[config.mk]
export PLATFORM = ihp-sg13g2
export DESIGN_NAME = rr_arb8_flat
export DESIGN_NICKNAME = d
export VERILOG_FILES = /design/src/rtl/rr_arb8_if.sv /design/src/rtl/rr_arb8.sv /design/src/flat_wrapper.sv
export SDC_FILE = /design/constraint.sdc
export NUM_CORES = 1
export LEC_CHECK = 0
export BUFFER_PORTS_ARGS = -buffer_cell sg13g2_buf_2
export CAP_MARGIN = 15
export CORE_MARGIN = 22
export CORE_UTILIZATION = 65
export DETAILED_ROUTE_END_ITERATION = 10
export GPL_TIMING_DRIVEN = 0
export PLACE_DENSITY = 0.89
export SETUP_SLACK_MARGIN = 0.4
export SYNTH_ARGS = -nofsm -noshare
export SYNTH_HDL_FRONTEND = slang
export SYNTH_SLANG_ARGS = --single-unit
[constraint.sdc]
create_clock -name clock -period 2.9 [get_ports clock]
set_clock_uncertainty 0.05 [all_clocks]
set_input_delay 0.29 -clock clock [delete_from_list [all_inputs] [get_ports clock]]
set_output_delay 0.29 -clock clock [all_outputs]
set_load 0.03 [all_outputs]
[src/rtl/rr_arb8_if.sv]
// Request/grant bundle for the eight-requester round-robin arbiter.
// Requesters hold req[i] high until done; gnt is the registered one-hot answer.
interface rr_arb8_if;
  // Handshake: req[i] is a level held by requester i. The request is accepted
  // at the edge where gnt[i] becomes 1. It stays accepted while req[i] and en
  // remain high. Dropping req[i] ends the transfer at the next edge. en low
  // revokes any grant at the next edge.
  logic       en;
  logic [7:0] req;
  logic [7:0] gnt;
  logic [2:0] gnt_id;
  logic       busy;
  logic       state_dbg;

  modport master (output en, req, input gnt, gnt_id, busy, state_dbg);
  modport slave  (input en, req, output gnt, gnt_id, busy, state_dbg);
endinterface

[src/rtl/rr_arb8.sv]
// Eight-requester round-robin arbiter with grant hold and registered one-hot grant.
// Optional hold limit: define RR_ARB_MAX_HOLD_EN to cap a grant at MAX_HOLD cycles.
module rr_arb8 #(
    parameter int unsigned MAX_HOLD = 16
) (
    input logic     clock,
    input logic     reset_n,
    rr_arb8_if.slave bus
);

    typedef enum logic {
        IDLE  = 1'b0,
        GRANT = 1'b1
    } state_t;

    state_t     state_q, state_d;
    logic [7:0] gnt_q, gnt_d;
    logic [2:0] id_q, id_d;
    logic [2:0] ptr_q, ptr_d;
    logic       busy_q, busy_d;

    logic [2:0] win;
    logic [2:0] idx;
    logic       win_vld;
    logic       held;
    logic       force_rearb;

    // Walk from lowest priority (ptr) up to highest (ptr-1); the last hit wins.
    always_comb begin
        win     = 3'd0;
        win_vld = 1'b0;
        idx     = 3'd0;
        for (int d = 8; d >= 1; d--) begin
            idx = ptr_q - 3'(d);
            if (bus.req[idx]) begin
                win     = idx;
                win_vld = 1'b1;
            end
        end
    end

    assign held = (state_q == GRANT) && bus.en && bus.req[id_q];

`ifdef RR_ARB_MAX_HOLD_EN
    localparam int CW = $clog2(MAX_HOLD);
    logic [CW-1:0] hold_cnt;

    assign force_rearb = held && (hold_cnt == CW'(MAX_HOLD - 1));

    // Counts consecutive held cycles; any new grant, revoke or idle clears it.
    always_ff @(posedge clock or negedge reset_n) begin
        if (!reset_n) begin
            hold_cnt <= '0;
        end else if (held && !force_rearb) begin
            hold_cnt <= hold_cnt + CW'(1);
        end else begin
            hold_cnt <= '0;
        end
    end
`else
    assign force_rearb = 1'b0;
`endif

    always_comb begin
        state_d = state_q;
        gnt_d   = gnt_q;
        id_d    = id_q;
        ptr_d   = ptr_q;
        case (state_q)
            IDLE: begin
                if (bus.en && win_vld) begin
                    state_d = GRANT;
                    gnt_d   = 8'd1 << win;
                    id_d    = win;
                    ptr_d   = win;
                end
            end
            GRANT: begin
                if (!bus.en) begin
                    state_d = IDLE;
                    gnt_d   = 8'd0;
                    id_d    = 3'd0;
                end else if (held && !force_rearb) begin
                    state_d = GRANT;
                end else if (win_vld) begin
                    // ptr equals the holder here, so the releasing unit ranks last.
                    state_d = GRANT;
                    gnt_d   = 8'd1 << win;
                    id_d    = win;
                    ptr_d   = win;
                end else begin
                    state_d = IDLE;
                    gnt_d   = 8'd0;
                    id_d    = 3'd0;
                end
            end
            default: begin
                state_d = IDLE;
                gnt_d   = 8'd0;
                id_d    = 3'd0;
            end
        endcase
        busy_d = (state_d == GRANT);
    end

    always_ff @(posedge clock or negedge reset_n) begin
        if (!reset_n) begin
            state_q <= IDLE;
            gnt_q   <= 8'd0;
            id_q    <= 3'd0;
            ptr_q   <= 3'd0;
            busy_q  <= 1'b0;
        end else begin
            state_q <= state_d;
            gnt_q   <= gnt_d;
            id_q    <= id_d;
            ptr_q   <= ptr_d;
            busy_q  <= busy_d;
        end
    end

    assign bus.gnt       = gnt_q;
    assign bus.gnt_id    = id_q;
    assign bus.busy      = busy_q;
    assign bus.state_dbg = state_q;

endmodule

[src/flat_wrapper.sv]
// flat-port wrapper written by rule: the top's interface ports become plain ports
module rr_arb8_flat 
#(
    parameter int unsigned MAX_HOLD = 16
)
  (clock, reset_n, bus_en, bus_req, bus_gnt, bus_gnt_id, bus_busy, bus_state_dbg);
  rr_arb8_if bus_i ();
  input logic clock;
  input logic reset_n;
  input wire logic [$bits(bus_i.en)-1:0] bus_en;
  input wire logic [$bits(bus_i.req)-1:0] bus_req;
  output wire logic [$bits(bus_i.gnt)-1:0] bus_gnt;
  output wire logic [$bits(bus_i.gnt_id)-1:0] bus_gnt_id;
  output wire logic [$bits(bus_i.busy)-1:0] bus_busy;
  output wire logic [$bits(bus_i.state_dbg)-1:0] bus_state_dbg;
  assign bus_i.en = bus_en;
  assign bus_i.req = bus_req;
  assign bus_gnt = bus_i.gnt;
  assign bus_gnt_id = bus_i.gnt_id;
  assign bus_busy = bus_i.busy;
  assign bus_state_dbg = bus_i.state_dbg;
  rr_arb8 #(.MAX_HOLD(MAX_HOLD)) u_core (.clock(clock), .reset_n(reset_n), .bus(bus_i));
endmodule
-- Word-level counts from Yosys, hierarchy flattened
Cells that the tools add are included.
W data, S select, Z words.
- register bits: 15
- bits in latches: 0
- memory bits (writable): 0
- ROM bits: 0
- input bits: 11
- logic and storage cells: 85
- memories kept: 0
- add/sub/neg operators: 7
- $mul: 0
- divide/modulo/power cells: 0
- magnitude comparators: 9
- eq/ne operators: 5
- shifts and indexed selects: 1
- muxes and demuxes: 53
- bitwise operators: 1
- reductions and logical operators: 5
- operators with widths (cell ; count):
    $mux W3 ; 15
    $lt A3 B4 Y1 const B ; 9
    $mux W8 ; 4
    $bmux W1 S3 ; 9
    $mux W1 ; 21
    $pmux W8 S2 ; 1
    $pmux W3 S2 ; 2
    $sub A3 B3 Y3 const B ; 4
    $shl A1 B3 Y8 const A ; 1
    $ne A2 B2 Y1 const B ; 3
    $sub A3 B2 Y3 const B ; 2
    $reduce_and A4 Y1 ; 1
    $logic_and A1 B1 Y1 ; 3
    $ne A3 B3 Y1 const B ; 1
    $sub A3 B1 Y3 const B ; 1
    $ne A2 B1 Y1 const B ; 1
    $pmux W1 S2 ; 1
    $reduce_and A2 Y1 ; 1
    $not A1 Y1 ; 1

-- Longest topological paths before layout
Gate-level depths: netlist (run 1).
- word-level depth: 15
- mapped depth: 11
- gate-level depth less buffers: 8

-- Least setup slack after synthesis (run 1)
OpenSTA, ideal clock, no wires.
- path kind: reg-to-reg
- start: register u_core.ptr_q[1]
- end: register u_core.gnt_q[2], in the netlist u_core.bus.gnt[2]
- setup time: 128 ps
- data arrival time: 1463 ps
- slack: 1259 ps
- cell stages (with the launch flop): 10
- path buffers: 1
- period minus slack after synthesis: 1641 ps
- path through: dfrbpq_1 > buf_16 > mux2_2 > mux4_1 > nand3b_1 > nand2b_1 > a22oi_1 > o21ai_1 > or2_1 > o21ai_1
- cells in the longest elaborated chain, start to end: 15
- elaborated cells on any way between the ends: 48
- RTL lines (element ; line ; source):
    start: declaration ; rr_arb8.sv:19 ; logic [2:0] ptr_q, ptr_d;
    start signal: assignment ; rr_arb8.sv:117 ; ptr_q <= ptr_d;
    $sub A3 B3 Y3 / $bmux W1 S3 (equally long branches) ; rr_arb8.sv:34, rr_arb8.sv:35 ;
    $bmux W1 S3 / $mux W1 (equally long branches) ; rr_arb8.sv:35 ; if (bus.req[idx]) begin
    $mux W1 (not written as such) / $mux W3 (equally long branches) ; rr_arb8.sv:35 ;
    $mux W3 (7 in series) ; rr_arb8.sv:35 ;
    $shl A1 B3 Y8 ; rr_arb8.sv:73, rr_arb8.sv:88 ;
    $mux W8 ; rr_arb8.sv:85 ; end else if (win_vld) begin
    $mux W8 ; rr_arb8.sv:83 ; end else if (held && !force_rearb) begin
    $mux W8 ; rr_arb8.sv:79 ; if (!bus.en) begin
    $pmux W8 S2 ; rr_arb8.sv:69 ; case (state_q)
    end signal: assignment ; rr_arb8.sv:115 ; gnt_q <= gnt_d;
    end: declaration ; rr_arb8.sv:17 ; logic [7:0] gnt_q, gnt_d;
Several ways; a longest one is shown, not always the timed one. The select of a mux whose other input is x is not followed.
A chain may end at the register's enable or synchronous reset.

-- Worst setup path after layout (run 1)
- start: register u_core.ptr_q[1]
- end: register u_core.gnt_q[3], in the netlist u_core.bus.gnt[3]
The elaborated chain is that of the path after synthesis.

==> run_results.csv, run 1 <==
group,metric,value,unit
outcome,status,"completed",
worst_setup_path,worstSetupStartpointType,"register",
clock_tree,clkTransAtPathRegs,40,ps
synthesis,synth_nets,225,
sta,slew_violations,0,
layout,num_antenna_cells,0,
power_and_ir_drop,p_leak,94.6,nW
synthesis,ys_warn_count,1,
synthesis,ys_types,34,
drt,drc,0,
drt,routed_wl,7.36,mm
worst_setup_path,critPathMaxFanout,8,
global_route,grt-ovfl-total,0,
drt,firstDrtPassIters,4,
drt,final_antenna_net_count,0,
floorplanning,row_count,18,
worst_setup_path,worstPathRequired,2890,ps
layout,fin_util,77.9,%
place,portBuffers,20,
place,placed_cell_area,0.00373,mm²
sta,fin_setup_tns,0,ps
floorplanning,die_w,116,µm
sta,tightest_slew,398,ps
global_route,grt_pass1_wl,11.9,mm
place,routabilityCongestion,0.494,
worst_setup_path,ff2ff_setup_slack,600,ps
worst_setup_path,end_kind,"register",
clock_tree,postCtsHoldBufs,0,
worst_setup_path,crit_arrival,2290,ps
floorplanning,die_h,116,µm
floorplanning,ios,24,
sta,setup_ws,600,ps
clock_tree,cts.htree.levels,2,
synthesis,synth.avg_cell_area,15.9,µm²
worst_setup_path,path_class,"reg2reg",
job,drv_cap,0,
floorplanning,design.core.area,0.00490,mm²
drt,wl_metal3,3.13,mm
sta,period_minus_slack,2300,ps
clock_tree,post-cts-setup-buffers,0,
sta,fin_crit_sh,79.3,%
synthesis,syn_inst,214,
layout,syn_to_final_growth,12.0,%
floorplanning,start_util,69.6,%
clock_tree,clock_latency,180,ps
drt,vias_per_cell,7.08,
place,dpl_worst_slack,487,ps
clock_tree,cts_buffers,5,
global_route,grt_pass1_vias,1850,
sta,drv_fanout,0,
drt,num_vias,1840,
hold_path,min_path_type,"reg2reg",
global_route,grt_usage,7.67,%
layout,final_area,0.00382,mm²
synthesis,synth_area,0.00341,mm²
synthesis,synth-seq-area-share,21.6,%
floorplanning,die_area,0.0136,mm²
power_and_ir_drop,p_per_area,528,mW/mm²
clock_tree,cts_root_buffer,"buf_4",
clock_tree,clock_path_buffers,2,
place,hpwl,6.12,mm
sta,timing.fmax,435,MHz
sta,hold_viol,0,
layout,num-nets-final,272,
layout,final_common_cell,"buf_2",
clock_tree,cts_tree,"done",
synthesis,synth_seq_cells,15,
global_route,antenna_found_initial,0,
drt,wl_metal2,3.68,mm
sta,rsz0062_at_grt,"no",
drt,wl_metal4,511,µm
synthesis,synth_top_flop_cell,"dfrbpq_1",
drt,wl_per_cell,28.3,µm
layout,final_cell_mix,"buf_2 (24), buf_1 (20), o21ai_1 (19), nand2_1 (19)",
sta,slew_headroom,84.1,%
layout,drive_gt1_share,21.9,%
sta,setup_violations,0,
global_route,grt_max_degree,9,
drt,drt_iter0_drc,153,
clock_tree,cts.sinks,15,
power_and_ir_drop,vdd_drop_max,0.00485,V
floorplanning,tap_cells,0,
-- synthesized netlist by cell type (7+ instances only) --
master | count | area [µm²]
mux4_1 | 14 | 533
nor3_1 | 7 | 63.5
dfrbpq_1 | 15 | 735
mux2_1 | 11 | 200
inv_1 | 9 | 49.0
buf_4 | 7 | 102
nand3_1 | 10 | 90.7
a21oi_1 | 10 | 90.7
nor2_1 | 15 | 109
nand2_1 | 19 | 138
a21o_1 | 12 | 152
o21ai_1 | 19 | 172
-- path summary, 6_finish.rpt --
check / cells after the start / to / startpoint
max: 12 / u_core.bus.gnt[3]$_DFFE_PN0P_ / u_core.ptr_q[1]$_DFFE_PN0P_
min: 2 / u_core.bus.gnt[4]$_DFFE_PN0P_ / u_core.bus.gnt[4]$_DFFE_PN0P_
max reg2reg: 12 / u_core.bus.gnt[3]$_DFFE_PN0P_ / u_core.ptr_q[1]$_DFFE_PN0P_
min reg2reg: 2 / u_core.bus.gnt[4]$_DFFE_PN0P_ / u_core.bus.gnt[4]$_DFFE_PN0P_
max in group asynchronous: 2 / u_core.bus.gnt_id[2]$_DFFE_PN0P_ / reset_n
min in group asynchronous: 2 / u_core.bus.gnt[1]$_DFFE_PN0P_ / reset_n
-- layer usage --
| metal | part of all wire (%) | vias to the layer above | track usage [%] |
|---|---|---|---|
| Metal5 | 0.61 | - | 0 |
| Metal4 | 6.9 | 4 | 0.312 |
| Metal3 | 43 | 90 | 11.6 |
| Metal2 | 50 | 840 | 19.9 |
| Metal1 | - | 906 | - |
-- final cells by class --
class | instances | area, µm²
Clock inverter | 1 | 5.44
Buffer | 19 | 386
Clock buffer | 5 | 72.6
Fill cell | 221 | 1080
Timing Repair Buffer | 40 | 332
Multi-Input combinational cell | 169 | 2220
Sequential cell | 15 | 735
Inverter | 11 | 63.5
-- worst max-delay path: stages (launching register included) --
cell and delay, ps:
dfrbpq_1 300, buf_16 130, buf_2 150, buf_8 110, buf_1 190, buf_4 170, buf_1 180, nor2_1 90
a221oi_1 190, nor3_1 110, nor3_1 220, nand3_1 150, o21ai_1 130
-- flip-flops by register name, indices dropped and copies added, names as in the netlist --
register,flops
u_core.bus.state_dbg,1
u_core.bus.gnt_id,3
u_core.bus.gnt,8
u_core.ptr_q,3
-- cell families (layout without fill, tap and decap cells) --
kind of cell / Yosys count / after routing / share of synthesized area (%)
AND/OR/NAND/NOR: 86 / 86 / 24.2
buffers and inverters: 30 / 76 / 13.2
multiplexers: 29 / 29 / 23.9
AO/OA/AOI/OAI: 52 / 52 / 16.3
XOR/XNOR: 2 / 2 / 0.852
flip-flops: 15 / 15 / 21.6
-- per-stage QoR --
stage | total power (W) | cells | hold slack (ps)
finish | 0.00202 | 260 | 236
global route | 0.00214 | 260 | 248
CTS | 0.00200 | 260 | 238
detailed placement | 0.00189 | 254 | 228
global placement | 0.00181 | 234 | 225
floorplan | 0.00158 | 214 | 301
-- where the power goes --
| group | total [W] | internal, W | switching, W |
|---|---|---|---|
| combinational | 0.00148 | 0.000748 | 0.000736 |
| clock | 0.000112 | 0.0000640 | 0.0000476 |
| sequential | 0.000420 | 0.000379 | 0.0000405 |
| total | 0.00202 | 0.00119 | 0.000824 |
-- what timing repair did --
| item | CTS | global route |
|---|---|---|
| resized for setup | 0 | 3 |
| setup endpoints to repair | 0 | 11 |
| endpoints found under the hold margin | 0 | 0 |
(Power assumes the default switching activity.)
==> run 2: changes to the inputs <==
--- a/config.mk
+++ b/config.mk
@@ -5,13 +5,14 @@
 export SDC_FILE = /design/constraint.sdc
 export NUM_CORES = 1
 export LEC_CHECK = 0
+export ABC_AREA = 1
 export BUFFER_PORTS_ARGS = -buffer_cell sg13g2_buf_2
 export CAP_MARGIN = 15
 export CORE_MARGIN = 22
-export CORE_UTILIZATION = 65
+export CORE_UTILIZATION = 53
 export DETAILED_ROUTE_END_ITERATION = 10
 export GPL_TIMING_DRIVEN = 0
-export PLACE_DENSITY = 0.89
+export PLACE_DENSITY = 0.79
 export SETUP_SLACK_MARGIN = 0.4
 export SYNTH_ARGS = -nofsm -noshare
 export SYNTH_HDL_FRONTEND = slang
==> constraint.sdc (replaced) <==
create_clock -name clock -period 2.1 [get_ports clock]
set_clock_uncertainty 0.05 [all_clocks]
set_input_delay 0.21 -clock clock [delete_from_list [all_inputs] [get_ports clock]]
set_output_delay 0.21 -clock clock [all_outputs]
set_load 0.03 [all_outputs]
==> run 2 against run 1 <==
  * Non-clock buffer count increased by 5
  * Final area decreased by 4.6%
  * Die area decreased by 0.95%
  * Maximum frequency increased by 30%
  * Utilization decreased by 3.1 points
  * First-iteration DRC count decreased by 16%
  * Critical path depth increased by 5
  * Area after synthesis decreased by 20%
  * Sequential share of layout area increased by 1.0 points
  * Global-route usage decreased by 1.8 points
  * Cell count increased by 21%
  * Via count decreased by 4.0%
==> run_results.csv, run 2 <==
group,metric,value,unit
drt,wl_metal2,3.34,mm
drt,vias_per_cell,5.63,
drt,wl_metal4,334,µm
clock_tree,clock_latency,180,ps
sta,period_minus_slack,1770,ps
drt,wl_metal3,2.58,mm
sta,fin_crit_sh,84.3,%
layout,final_common_cell,"nand2_1",
clock_tree,cts_buffers,5,
synthesis,yosysTopAreaCellShare,26.9,%
worst_setup_path,critPathMostFrequentCell,"nand2_2",
floorplanning,die_h,116,µm
drt,firstDrtPassIters,4,
global_route,grt_pass1_wl,9.23,mm
floorplanning,ios,24,
worst_setup_path,crit_buf_inv,5,
global_route,grt-ovfl-total,0,
place,portBuffers,23,
drt,drt_iter0_drc,129,
global_route,grt_usage,5.89,%
synthesis,synth-seq-area-share,26.9,%
sta,drv_fanout,0,
synthesis,synth.avg_cell_area,11.0,µm²
worst_setup_path,crit_chain,"buf_16, buf_16, buf_1, xor2_1, buf_2, nand2_1, nand2_2, nor2_2, nor2_2, inv_2, a21oi_2, nand2_1, a21oi_2, nand2b_2, nor2b_2, nand2_2, nand2_2",
hold_path,min_from,"bus_en",
layout,fin_cells,314,
sta,setup_violations,0,
place,routabilityCongestion,0.494,
layout,nFillCells,223,
clock_tree,cts_root_buffer,"buf_4",
layout,drive_gt1_share,35.7,%
sta,hold_viol,0,
floorplanning,design.core.area,0.00487,mm²
synthesis,synth_seq_cells,15,
sta,tightest_slew,220,ps
worst_setup_path,max_stage_delay,200,ps
synthesis,synth_top_cell_by_area,"dfrbpq_1",
drt,routed_wl,6.26,mm
floorplanning,die_area,0.0134,mm²
drt,final_antenna_net_count,0,
worst_setup_path,path_delay_family,"simple AND/OR/NAND/NOR gates",
synthesis,synth_area_leaders,"dfrbpq_1 (27%), nand2_1 (27%), nand3_1 (8.6%)",
sta,setup_ws,331,ps
place,dp_cells,279,
sta,timing.fmax,565,MHz
clock_tree,cts.htree.levels,2,
synthesis,synthTopCellsByCount,"nand2_1 (100), nand3_1 (26), nor2_1 (22)",
global_route,grt_max_degree,9,
floorplanning,die_w,116,µm
worst_setup_path,crit_arrival,1790,ps
sta,rsz0062_at_grt,"yes",
synthesis,ys_warn_count,1,
worst_setup_path,slowest_stage,"dfrbpq_2",
synthesis,syn_inst,249,
global_route,antenna_found_initial,0,
worst_setup_path,worstPathRequired,2120,ps
clock_tree,cts_tree,"done",
drt,drc,0,
drt,wl_per_cell,19.9,µm
outcome,status,"completed",
global_route,grt_pass1_vias,1647,
worst_setup_path,crit-reg2reg-launch,"u_core.ptr_q[0]$_DFFE_PN0P_",
place,dpl_worst_slack,-54.6,ps
layout,num_antenna_cells,0,
layout,num-nets-final,326,
layout,multiInputGateArea,0.00190,mm²
clock_tree,clkTransAtPathRegs,40,ps
floorplanning,row_count,18,
worst_setup_path,path_class,"reg2reg",
floorplanning,start_util,56.2,%
synthesis,synth_top_flop_cell,"dfrbpq_1",
synthesis,synth_nets,260,
sta,slew_headroom,91.2,%
worst_setup_path,worstSetupStartpointType,"register",
place,hpwl,4.45,mm
synthesis,synth_area,0.00274,mm²
floorplanning,tap_cells,0,
layout,largest_reg_flops,8,
synthesis,yosysMostFrequentCell,"nand2_1",
job,drv_cap,0,
clock_tree,clock_path_buffers,2,
worst_setup_path,end_kind,"register",
layout,regArea,738,µm²
worst_setup_path,startpoint,"u_core.ptr_q[0]$_DFFE_PN0P_",
hold_path,min_path_type,"in2reg",
layout,syn_to_final_growth,33.2,%
sta,slew_violations,0,
synthesis,ys_types,24,
drt,num_vias,1767,
worst_setup_path,critPathMaxFanout,7,
clock_tree,cts.sinks,15,
layout,final_cell_mix,"nand2_1 (75), nand2_2 (34), buf_1 (29)",
## run 2: cell count changes in the layout (fill, tap and decap cells not counted), moves of 11 or more
| cell | delta |
|---|---|
| mux2_1 | -11 |
| nand2_1 | +56 |
| a21o_1 | -11 |
| nor2_2 | +18 |
| mux4_1 | -14 |
| nand2_2 | +34 |
| nand3_1 | +16 |
## run 2: final timing paths
check / to / slack (ps) / depth (start not counted)
max in group asynchronous: u_core.bus.gnt[3]$_DFFE_PN0P_ / 1360 / 3
worst max-delay path: u_core.bus.gnt[7]$_DFFE_PN0P_ / 330 / 17
worst min register to register: u_core.bus.gnt[0]$_DFFE_PN0P_ / 250 / 2
worst min-delay path: u_core.bus.state_dbg$_DFF_PN0_ / 160 / 3
min in group asynchronous: u_core.bus.gnt[6]$_DFFE_PN0P_ / 360 / 2
worst max register to register: u_core.bus.gnt[7]$_DFFE_PN0P_ / 330 / 17
## run 2: timing repair
action | CTS | global route
setup buffers | 12 | 17
setup endpoints to repair | 15 | 14
gates resized for setup | 26 | 39
endpoints found under the hold margin | 0 | 0
hold buffers | 0 | 0
pin swaps | 15 | 18
## run 2: area by class of cell
| type | instances | share of cell area, % |
|---|---|---|
| Clock inverter | 1 | 0.149 |
| Clock buffer | 5 | 1.99 |
| Inverter | 23 | 4.08 |
| Buffer | 5 | 4.58 |
| Sequential cell | 15 | 20.3 |
| Timing Repair Buffer | 59 | 16.8 |
| Multi-Input combinational cell | 206 | 52.1 |
## run 2: worst min-delay path: cells and delay by family
family	cells	cell delay [ps]
buffers and inverters	2	100
and+or+nand+nor	1	50
## run 2: cell families (layout without fill, tap and decap cells)
kind of cell | count (synthesis) | after routing | synth area share [%]
XOR/XNOR | 5 | 5 | 2.65
AND/OR/NAND/NOR | 176 | 176 | 52.0
flip-flops | 15 | 15 | 26.9
AO/OA/AOI/OAI | 25 | 25 | 9.02
buffers and inverters | 28 | 93 | 9.48
## run 2: layer usage
| metal | track usage (%) | share of wire [%] |
|---|---|---|
| Metal2 | 14.9 | 53 |
| Metal3 | 9.17 | 41 |
| Metal4 | 0.244 | 5.3 |
| Metal5 | 0 | 0 |
## run 2: metrics by stage
step                      setup TNS (ps)  area (µm²)  hold WS (ps)  util [%]
after floorplan                        0        2740           257         -
after global placement                 0        2940           232      60.5
after detailed placement            -333        3000           235      61.6
after CTS                              0        3290           160      67.5
after global routing                   0        3640           165      74.9
final                                  0        3640           164      74.9
Power of run 2 is not shown: default switching activity piles up to over one toggle a cycle in this logic, so the estimate is an artifact.
